### src/rtl/max_unpooling_if.sv
// Valid/ready bundle for the max-unpooling stage: pooled beats in, unpooled samples out.
// The slave modport is the unpooling block and the master modport is its environment.
interface max_unpooling_if #(
    parameter int n_data = 16,
    parameter int idx_w  = 1
);
    logic              in_valid;
    logic              in_ready;
    logic [n_data-1:0] in_data;
    logic [idx_w-1:0]  in_idx;
    logic              out_valid;
    logic              out_ready;
    logic [n_data-1:0] out_data;
    logic              out_last;
    logic              idx_err;

    modport slave (
        input  in_valid, in_data, in_idx, out_ready,
        output in_ready, out_valid, out_data, out_last, idx_err
    );

    modport master (
        output in_valid, in_data, in_idx, out_ready,
        input  in_ready, out_valid, out_data, out_last, idx_err
    );
endinterface

### src/rtl/max_unpooling.sv
// Streaming 1-D max-unpooling: each input beat expands into pooling_size samples.
// The sample at the recorded position carries the value and every other sample is zero.
module max_unpooling #(
    parameter int pooling_size = 2,
    parameter int n_data       = 16,
    parameter int idx_w        = $clog2(pooling_size)
) (
    input  logic           clk,
    input  logic           reset,
    max_unpooling_if.slave bus
);
    localparam int cnt_w = $clog2(pooling_size);

    localparam logic [0:0] IDLE = 1'b0;
    localparam logic [0:0] EMIT = 1'b1;

    generate
        if (pooling_size < 2) begin : g_bad_size
            $error("max_unpooling: pooling_size must be at least 2");
        end
        if (idx_w < 1 || idx_w < cnt_w) begin : g_bad_idx_w
            $error("max_unpooling: idx_w too narrow for pooling_size");
        end
    endgenerate

    logic [0:0]        state_reg,    state_next;
    logic [cnt_w-1:0]  cnt_reg,      cnt_next;
    logic [n_data-1:0] data_reg,     data_next;
    logic [idx_w-1:0]  idx_reg,      idx_next;
    logic [n_data-1:0] out_data_reg, out_data_next;
    logic              out_last_reg, out_last_next;
    logic              idx_err_reg,  idx_err_next;

    logic in_fire;
    logic out_fire;

    // A new window can be taken while the last sample of the current one leaves,
    // so consecutive windows stream without a bubble.
    assign bus.in_ready  = (state_reg == IDLE) ||
                           ((state_reg == EMIT) && out_last_reg && bus.out_ready);
    assign bus.out_valid = (state_reg == EMIT);
    assign bus.out_data  = out_data_reg;
    assign bus.out_last  = out_last_reg;
    assign bus.idx_err   = idx_err_reg;

    assign in_fire  = bus.in_valid && bus.in_ready;
    assign out_fire = bus.out_valid && bus.out_ready;

    always_comb begin
        state_next    = state_reg;
        cnt_next      = cnt_reg;
        data_next     = data_reg;
        idx_next      = idx_reg;
        out_data_next = out_data_reg;
        out_last_next = out_last_reg;
        idx_err_next  = idx_err_reg;

        if (in_fire) begin
            // Output sample 0 is presented straight from the accepting edge.
            state_next    = EMIT;
            data_next     = bus.in_data;
            idx_next      = bus.in_idx;
            cnt_next      = '0;
            out_data_next = (bus.in_idx == '0) ? bus.in_data : '0;
            out_last_next = 1'b0;
            if (int'(bus.in_idx) >= pooling_size) begin
                idx_err_next = 1'b1;
            end
        end else if (out_fire) begin
            if (out_last_reg) begin
                state_next    = IDLE;
                cnt_next      = '0;
                out_data_next = '0;
                out_last_next = 1'b0;
            end else begin
                // An out-of-range idx_reg never equals cnt, so such windows emit only zeros.
                cnt_next      = cnt_reg + cnt_w'(1);
                out_data_next = (int'(cnt_next) == int'(idx_reg)) ? data_reg : '0;
                out_last_next = (int'(cnt_next) == pooling_size - 1);
            end
        end
    end

    always_ff @(posedge clk) begin
        if (reset) begin
            state_reg    <= IDLE;
            cnt_reg      <= '0;
            data_reg     <= '0;
            idx_reg      <= '0;
            out_data_reg <= '0;
            out_last_reg <= 1'b0;
            idx_err_reg  <= 1'b0;
        end else begin
            state_reg    <= state_next;
            cnt_reg      <= cnt_next;
            data_reg     <= data_next;
            idx_reg      <= idx_next;
            out_data_reg <= out_data_next;
            out_last_reg <= out_last_next;
            idx_err_reg  <= idx_err_next;
        end
    end
endmodule

### src/flat_wrapper.sv
// flat-port wrapper written by rule: the top's interface ports become plain ports
module max_unpooling_flat 
#(
    parameter int pooling_size = 2,
    parameter int n_data       = 16,
    parameter int idx_w        = $clog2(pooling_size)
)
  (clk, reset, bus_in_valid, bus_in_data, bus_in_idx, bus_out_ready, bus_in_ready, bus_out_valid, bus_out_data, bus_out_last, bus_idx_err);
  max_unpooling_if #(.n_data(n_data), .idx_w(idx_w)) bus_i ();
  input  logic clk;
  input  logic reset;
  input wire logic [$bits(bus_i.in_valid)-1:0] bus_in_valid;
  input wire logic [$bits(bus_i.in_data)-1:0] bus_in_data;
  input wire logic [$bits(bus_i.in_idx)-1:0] bus_in_idx;
  input wire logic [$bits(bus_i.out_ready)-1:0] bus_out_ready;
  output wire logic [$bits(bus_i.in_ready)-1:0] bus_in_ready;
  output wire logic [$bits(bus_i.out_valid)-1:0] bus_out_valid;
  output wire logic [$bits(bus_i.out_data)-1:0] bus_out_data;
  output wire logic [$bits(bus_i.out_last)-1:0] bus_out_last;
  output wire logic [$bits(bus_i.idx_err)-1:0] bus_idx_err;
  assign bus_i.in_valid = bus_in_valid;
  assign bus_i.in_data = bus_in_data;
  assign bus_i.in_idx = bus_in_idx;
  assign bus_i.out_ready = bus_out_ready;
  assign bus_in_ready = bus_i.in_ready;
  assign bus_out_valid = bus_i.out_valid;
  assign bus_out_data = bus_i.out_data;
  assign bus_out_last = bus_i.out_last;
  assign bus_idx_err = bus_i.idx_err;
  max_unpooling #(.pooling_size(pooling_size), .n_data(n_data), .idx_w(idx_w)) u_core (.clk(clk), .reset(reset), .bus(bus_i));
endmodule
### config.mk
export PLATFORM = ihp-sg13g2
export DESIGN_NAME = max_unpooling_flat
export DESIGN_NICKNAME = d
export VERILOG_FILES = /design/src/rtl/max_unpooling_if.sv /design/src/rtl/max_unpooling.sv /design/src/flat_wrapper.sv
export SDC_FILE = /design/constraint.sdc
export NUM_CORES = 1
export LEC_CHECK = 0
export BUFFER_PORTS_ARGS = -buffer_cell sg13g2_buf_2
export CORE_AREA = 25 25 151 129
export CTS_CLUSTER_DIAMETER = 200
export DETAILED_ROUTE_END_ITERATION = 10
export DIE_AREA = 0 0 176 154
export GPL_ROUTABILITY_DRIVEN = 0
export GPL_TIMING_DRIVEN = 0
export PLACE_DENSITY = 0.5
export RECOVER_POWER = 100
export SLEW_MARGIN = 20
export SYNTH_ARGS = -nofsm -noshare
export SYNTH_HDL_FRONTEND = slang
export SYNTH_SLANG_ARGS = --single-unit
export TNS_END_PERCENT = 1
### constraint.sdc
create_clock -name clk -period 1.11 [get_ports clk]
set_input_delay 0.1665 -clock clk [delete_from_list [all_inputs] [get_ports clk]]
set_output_delay 0.1665 -clock clk [all_outputs]
set_load 0.02 [all_outputs]
==> results.yml, run 1 <==
pwr:
  power_density_nw_per_um2: 606
  p_switching_w: 0.000588
  ir_drop_uv: 8860
  sw_frac_of_total: 0.200
  leakagePower_nw: 515
  pwr-share-clk: 0.216
  power_frac_seq: 0.624
  intPower_w: 0.00236
  combPwrFrac: 0.160
sta:
  worst_slack_ns: 0.0598
  final-max-slew-violation-count: 0
  fmax_ghz: 0.952
  worst_pin_slew_ns: 0.210
  setup_violations: 0
  drv_fanout: 0
  post-route-min-period_ns: 1.05
  skew_ns: 0.00576
  fin_crit_sh: 0.946
  finalHoldViolations: 0
  whs_ns: 0.187
  slew_headroom: 0.916
drt:
  ant_nets: 0
  wl_metal3_um: 4010
  drt-total-wl_um: 9100
  drc: 0
  wl_metal4_um: 199
  wl_metal2_um: 4890
  first_iter_violations: 74
  vias_per_cell: 5.48
  wl_per_cell_um: 27.0
  num_vias: 1846
  dr.pass1.iters: 4
cts:
  htree_levels: 3
  cts_tree: "built"
  clock_latency_ns: 0.23
  hold_buffers: 0
  cts_max_path_buffers: 2
  clock-sinks: 35
  clk_pin_slew_ns: 0.04
  cts_buffers: 9
  root_buffer: "buf_4"
placed_design:
  io_buffers: 37
  placedCellCount: 310
  hpwlAfterDp_um: 6840
  place_ws_ns: -0.373
synth:
  synth_area_um2: 3700
  syn_inst: 220
  synth_top_area_share: 0.464
  synth-seq-cells: 35
  yosysUniqueCellTypes: 23
  yosysWarnings: 1
  seq_area_frac_synth: 0.464
  yosysMostFrequentCell: "nor2b_1"
  synth_area_leader_cell: "dfrbpq_1"
  synth_common_cells: "nor2b_1, dfrbpq_1, mux2_1"
  yosys-top-cells-area: "dfrbpq_1, nor2b_1, mux2_1, a21o_1, nand3b_1"
  syn_area_per_cell_um2: 16.8
  synth-main-ff-cell: "dfrbpq_1"
setup_path:
  crit_type: "flop to output port"
  cp_max_fo: 8
  critPathCaptureType: "output port"
  r2r-start: "u_core.bus.out_valid"
  arrival_ns: 0.88
  critPathRequiredTime_ns: 0.94
  startpoint: "u_core.cnt_reg"
  startpoint_type: "flop"
min_path:
  hp-class: "input port to flop"
  min_from: "bus_in_data[10]"
final_layout:
  final_nets: 355
  area_growth_pct: 31.5
  drive_gt1_frac: 0.160
  diodes: 0
  fin_cells: 337
global_routing:
  grtUsageTotal: 0.0460
  grt_pass1_wl_um: 13400
  antenna_found_initial: 0
  gr-total-overflow: 0
  grt_max_degree: 9
  grt_pass1_vias: 1938
floorplanning:
  rows: 27
  num_io_pins: 41
  die_h_um: 154
  die_area_um2: 27100
  design.core.area_um2: 12800
  die_x_um: 176
  n_tap_cell: 0
  initial_core_util: 0.289
flow_run:
  cap_violations: 0
status:
  outcome: "complete, no violations"
==> timing repair <==
action / 4_1_cts / 5_1_grt
pin swaps: 1 / 0
resized for setup: 23 / 10
setup buffers: 6 / 8
setup endpoints to repair: 22 / 20
==> metal layers <==
metal / share of wire / track usage
Metal5: 0.00011 / 0
Metal4: 0.022 / 0
Metal3: 0.44 / 0.0719
Metal2: 0.54 / 0.117
==> layout make-up <==
class | instances | area [µm²]
Buffer | 20 | 245
Clock buffer | 9 | 131
Clock inverter | 5 | 27.2
Fill cell | 838 | 7920
Inverter | 2 | 10.9
Multi-Input combinational cell | 160 | 1790
Sequential cell | 35 | 1720
Tie cell | 36 | 261
Timing Repair Buffer | 70 | 688
==> placed cells by master (no fill, tap or decap), types with 6 or more instances in the layout <==
cell type	n
a21o_1	16
buf_4	12
a21oi_1	17
nand3b_1	16
mux2_1	18
tiehi	35
buf_2	25
nor2b_1	42
buf_1	53
buf_8	6
dfrbpq_1	33
and2_1	10
o21ai_1	16
inv_1	7
a22oi_1	17
==> worst paths after layout <==
path                             endpoint  slack (ns)  depth (start not counted)
setup / recovery             bus_in_ready        0.06                          6
hold / removal    u_core.bus.out_data[10]        0.19                          4
setup reg to reg      u_core.data_reg[11]        0.08                          5
hold reg to reg   u_core.bus.out_data[11]        0.33                          2
==> power by group through the flow <==
stage | sequential, W | clock (W) | combinational (W)
detailed placement | 0.00186 | 0 | 0.000421
finish | 0.00184 | 0.000635 | 0.000472
floorplan | 0.00188 | 0 | 0.000244
global route | 0.00185 | 0.000709 | 0.000519
global placement | 0.00186 | 0 | 0.000405
CTS | 0.00184 | 0.000652 | 0.000468
==> logic make-up (layout without fill, tap and decap cells) <==
kind of cell           Yosys count  after routing  synth area share
buffers and inverters           23            106            0.0535
flip-flops                      35             35             0.464
AO/OA/AOI/OAI                   67             67             0.190
multiplexers                    18             18            0.0883
XOR/XNOR                         1              1           0.00392
other                            2             36           0.00392
AND/OR/NAND/NOR                 74             74             0.197
==> critical path, cell delays in order, from the launching register on <==
cell,delay [ns]
dfrbpq_2,0.20
nand2_2,0.07
buf_8,0.10
buf_8,0.08
buf_8,0.08
nand2_2,0.05
buf_8,0.08
==> through the flow <==
step           total power (W)  setup TNS [ns]   util  instance area (µm²)
6_report               0.00295               0  0.381                 4870
5_1_grt                0.00307         -0.0112  0.381                 4870
4_1_cts                0.00296         -0.0164  0.374                 4780
3_5_place_dp           0.00228           -5.29  0.346                 4420
3_3_place_gp           0.00226          -0.496  0.335                 4280
2_1_floorplan          0.00212               0      -                 3950
(Power assumes the default switching activity.)
==> inputs of run 2 (changes only) <==
--- a/config.mk
+++ b/config.mk
@@ -14,7 +14,7 @@
 export GPL_TIMING_DRIVEN = 0
 export PLACE_DENSITY = 0.5
 export RECOVER_POWER = 100
-export SLEW_MARGIN = 20
+export SETUP_SLACK_MARGIN = 0.3
 export SYNTH_ARGS = -nofsm -noshare
 export SYNTH_HDL_FRONTEND = slang
 export SYNTH_SLANG_ARGS = --single-unit
==> run 2 against run 1 <==
Net effect:
- clock power up 4.3%
- die area unchanged
- final cell count up 0.30%
- maximum frequency down 2.4%
- clock-buffer cell count up 2
- worst setup slack worse by 0.026 ns
- critical endpoint is now u_core.bus.out_valid
- highest routed layer is now Metal4
==> results.yml, run 2 (same netlist as run 1, synthesis figures left out) <==
status:
  outcome: "complete, no violations"
setup_path:
  r2r_cells: 11
  critPathCaptureType: "flop"
  crit_type: "flop to flop"
  critPathRequiredTime_ns: 1.21
  arrival_ns: 1.18
  cp_max_fo: 5
  startpoint_type: "flop"
drt:
  dr.pass1.iters: 4
  first_iter_violations: 89
  wl_metal2_um: 4810
  drt-total-wl_um: 9230
  wl_metal3_um: 4110
  wl_per_cell_um: 27.3
  wl_metal4_um: 307
  vias_per_cell: 5.66
  ant_nets: 0
  num_vias: 1913
  drc: 0
sta:
  rsz0062_at_grt: "yes"
  final-max-slew-violation-count: 0
  drv_fanout: 0
  slew_headroom: 0.900
  whs_ns: 0.183
  finalHoldViolations: 0
  worst_slack_ns: 0.0342
  fin_crit_sh: 0.969
  worst_pin_slew_ns: 0.251
  setup_violations: 0
  post-route-min-period_ns: 1.08
  skew_ns: 0.00427
  fmax_ghz: 0.930
pwr:
  ir_drop_uv: 5470
  leakagePower_nw: 513
  power_density_nw_per_um2: 607
final_layout:
  layout.cells.most_common_list: "buf_1, nor2b_1, tiehi"
  area_growth_pct: 33.3
  diodes: 0
  final_nets: 354
  layout_commonest_cell: "buf_1"
  final_util: 0.386
  drive_gt1_frac: 0.166
placed_design:
  hpwlAfterDp_um: 6810
  io_buffers: 37
  place_ws_ns: -0.409
cts:
  htree_levels: 3
  root_buffer: "buf_4"
  clock_latency_ns: 0.23
  hold_buffers: 0
  cts_buffers: 9
  cts_max_path_buffers: 2
  clock-sinks: 35
  cts_tree: "built"
  clk_pin_slew_ns: 0.04
flow_run:
  cap_violations: 0
min_path:
  whs_path_depth: 4
  hp-class: "input port to flop"
global_routing:
  grt_pass1_wl_um: 13900
  grt_pass1_vias: 1953
  gr-total-overflow: 0
  grtUsageTotal: 0.0474
  grt_max_degree: 9
  antenna_found_initial: 0
floorplanning:
  n_tap_cell: 0
  die_h_um: 154
  design.core.area_um2: 12800
  initial_core_util: 0.289
  die_area_um2: 27100
  rows: 27
  die_x_um: 176
  num_io_pins: 41
## run 2: layout make-up
class / count / area (µm²)
tie cells: 36 / 261
clock buffers: 11 / 145
repair buffers: 68 / 711
flip-flops and latches: 35 / 1720
clock inverters: 5 / 27.2
plain buffers: 21 / 274
fillers: 836 / 7860
inverters: 2 / 10.9
multi-input cells: 160 / 1780
## run 2: repair_timing
item | in CTS | in global routing
pin swaps | 1 | 1
resized for setup | 25 | 17
endpoints found under the setup margin | 36 | 37
setup buffers | 11 | 1
## run 2: where the power goes
part,switching [W],internal (W)
clock,0.000331,0.000331
sequential,0.0000261,0.00181
combinational,0.000244,0.000249
total,0.000601,0.00239
## run 2: metrics by stage
step           area, µm²  cells  setup TNS (ns)  power [W]
5_1_grt             4930    338         -0.0317    0.00313
3_5_place_dp        4440    310           -5.50    0.00229
2_1_floorplan       3960    254               0    0.00213
6_report            4930    338               0    0.00299
4_1_cts             4910    337               0    0.00302
3_3_place_gp        4300    291          -0.489    0.00227
## run 2: critical path: stages, from the launching register on
cell and delay (ns):
dfrbpq_2 0.20, buf_8 0.08, buf_16 0.07, buf_16 0.06, buf_16 0.06, buf_16 0.06
nand2_2 0.06, buf_1 0.08, buf_1 0.07, buf_1 0.07, buf_1 0.07, a21oi_1 0.07
## run 2: worst paths after layout
kind                           startpoint                 endpoint  slack (ns)
hold / removal            bus_in_data[11]  u_core.bus.out_data[11]        0.18
setup / recovery     u_core.bus.out_valid     u_core.bus.out_valid        0.03
hold reg to reg   u_core.bus.out_data[10]  u_core.bus.out_data[10]        0.34
setup reg to reg     u_core.bus.out_valid     u_core.bus.out_valid        0.03
## run 2: layer usage
layer   vias to the layer above  share of wire  GRT usage
Metal1                      996              -          -
Metal2                      862           0.52      0.121
Metal3                       55           0.45     0.0741
Metal4                        0          0.033          0
Metal5                        -              0          0
==> inputs of run 3 (changes only) <==
==> constraint.sdc (replaced) <==
create_clock -name clk -period 1.1 [get_ports clk]
set_input_delay 0.165 -clock clk [delete_from_list [all_inputs] [get_ports clk]]
set_output_delay 0.165 -clock clk [all_outputs]
set_load 0.02 [all_outputs]
==> run 3 against run 2 <==
Net effect:
- global-route usage unchanged
- maximum frequency is 0.28% lower
- sequential share of layout area is essentially flat
- largest power group unchanged
- largest cell class unchanged
==> results.yml, run 3 (same netlist as run 1, synthesis figures left out) <==
cts:
  cts_buffers: 9
  htree_levels: 3
  clock-sinks: 35
  hold_buffers: 0
  cts_max_path_buffers: 2
  clock_latency_ns: 0.23
  clk_pin_slew_ns: 0.04
  root_buffer: "buf_4"
  cts_tree: "built"
sta:
  setup_violations: 0
  worst_pin_slew_ns: 0.251
  slew_headroom: 0.900
  final-max-slew-violation-count: 0
  post-route-min-period_ns: 1.08
  fmax_ghz: 0.927
  finalHoldViolations: 0
  rsz0062_at_grt: "yes"
  drv_fanout: 0
  fin_crit_sh: 0.981
  skew_ns: 0.00425
min_path:
  hp-class: "input port to flop"
  whs_path_depth: 4
  hold_end: "u_core.bus.out_data[11]"
  min_from: "bus_in_data[11]"
final_layout:
  final_util: 0.386
  fillers: 835
  drive_gt1_frac: 0.169
  fin_area_um2: 4930
  layout.cells.most_common_list: "buf_1, nor2b_1, tiehi"
  final_nets: 354
  diodes: 0
  layout_commonest_cell: "buf_1"
  area_growth_pct: 33.3
setup_path:
  cp_max_fo: 5
  startpoint_type: "flop"
  crit_type: "flop to flop"
  r2r-start: "u_core.bus.out_valid"
  r2r_cells: 11
  critPathCaptureType: "flop"
  arrival_ns: 1.18
  r2r-end: "u_core.bus.out_valid"
  critPathRequiredTime_ns: 1.20
  r2r_setup_slack_ns: 0.02
floorplanning:
  initial_core_util: 0.289
  die_h_um: 154
  die_area_um2: 27100
  die_x_um: 176
  num_io_pins: 41
  rows: 27
  design.core.area_um2: 12800
  n_tap_cell: 0
global_routing:
  antenna_found_initial: 0
  grtUsageTotal: 0.0474
  grt_pass1_vias: 1953
  gr-total-overflow: 0
  grt_pass1_wl_um: 13900
  grt_max_degree: 9
placed_design:
  hpwlAfterDp_um: 6810
  io_buffers: 37
  placed_area_um2: 4440
drt:
  drc: 0
  ant_nets: 0
  first_iter_violations: 88
  wl_per_cell_um: 27.4
  vias_per_cell: 5.75
  drt-total-wl_um: 9250
  num_vias: 1944
  dr.pass1.iters: 4
pwr:
  leakagePower_nw: 513
  ir_drop_uv: 5520
  power_density_nw_per_um2: 612
status:
  outcome: "complete, no violations"
flow_run:
  cap_violations: 0
-- run 3: changes by cell type in the layout (fill, tap and decap cells not counted) --
cell and change:
buf_1 -1, buf_2 +1
-- run 3: power breakdown --
| group | internal (W) | switching, W |
|---|---|---|
| Combinational | 0.000251 | 0.000246 |
| Sequential | 0.00183 | 0.0000263 |
| Clock | 0.000334 | 0.000333 |
| Total | 0.00241 | 0.000606 |
-- run 3: per-stage QoR --
step | setup TNS, ns | total power (W) | std cells | setup slack [ns] | hold WS [ns]
detailed placement | -5.75 | 0.00231 | 310 | -0.417 | 0.328
finish | 0 | 0.00302 | 338 | 0.0212 | 0.181
floorplan | 0 | 0.00215 | 254 | 0.165 | 0.330
CTS | 0 | 0.00305 | 337 | 0.0117 | 0.170
global route | -0.0702 | 0.00316 | 338 | -0.0307 | 0.164
global placement | -0.574 | 0.00229 | 291 | -0.0631 | 0.329
-- run 3: final cells by class --
type | instances | area [µm²] | area share
clock buffer | 11 | 145 | 0.0294
sequential | 35 | 1720 | 0.348
tie | 36 | 261 | 0.0530
multi-input combinational | 160 | 1780 | 0.361
buffer | 21 | 274 | 0.0556
inverter | 2 | 10.9 | 0.00221
timing repair buffer | 68 | 713 | 0.145
clock inverter | 5 | 27.2 | 0.00552
-- run 3: what timing repair did --
action,in CTS,in global routing
setup buffers,11,1
gates cloned,0,0
pin swaps,1,0
endpoints found under the setup margin,36,37
resized for setup,25,18
-- run 3: worst max-delay path: stages, from the launching register on --
cell      delay (ns)
dfrbpq_2        0.20
buf_8           0.08
buf_16          0.07
buf_16          0.06
buf_16          0.06
buf_16          0.06
nand2_2         0.06
buf_1           0.08
buf_1           0.07
buf_1           0.07
buf_1           0.07
a21oi_1         0.07
-- run 3: how the worst max path moves through the flow --
stage | to | startpoint | depth (start not counted) | slack, ns
finish | u_core.bus.out_valid | u_core.bus.out_valid | 11 | 0.02
global route | bus_in_ready | u_core.bus.out_valid | 7 | -0.03
CTS | bus_in_ready | u_core.bus.out_valid | 7 | 0.01
detailed placement | u_core.data_reg[3] | bus_in_valid | 7 | -0.42
global placement | u_core.data_reg[12] | bus_out_ready | 5 | -0.06
floorplan | u_core.data_reg[12] | u_core.cnt_reg | 4 | 0.16
-- run 3: metal layers --
metal | vias to the layer above | share of wire | wire length [µm] | global-route usage
Metal4 | 0 | 0.034 | 316 | 0
Metal5 | - | 0 | 0 | 0
Metal1 | 995 | - | - | -
Metal2 | 888 | 0.52 | 4830 | 0.121
Metal3 | 61 | 0.44 | 4100 | 0.0741
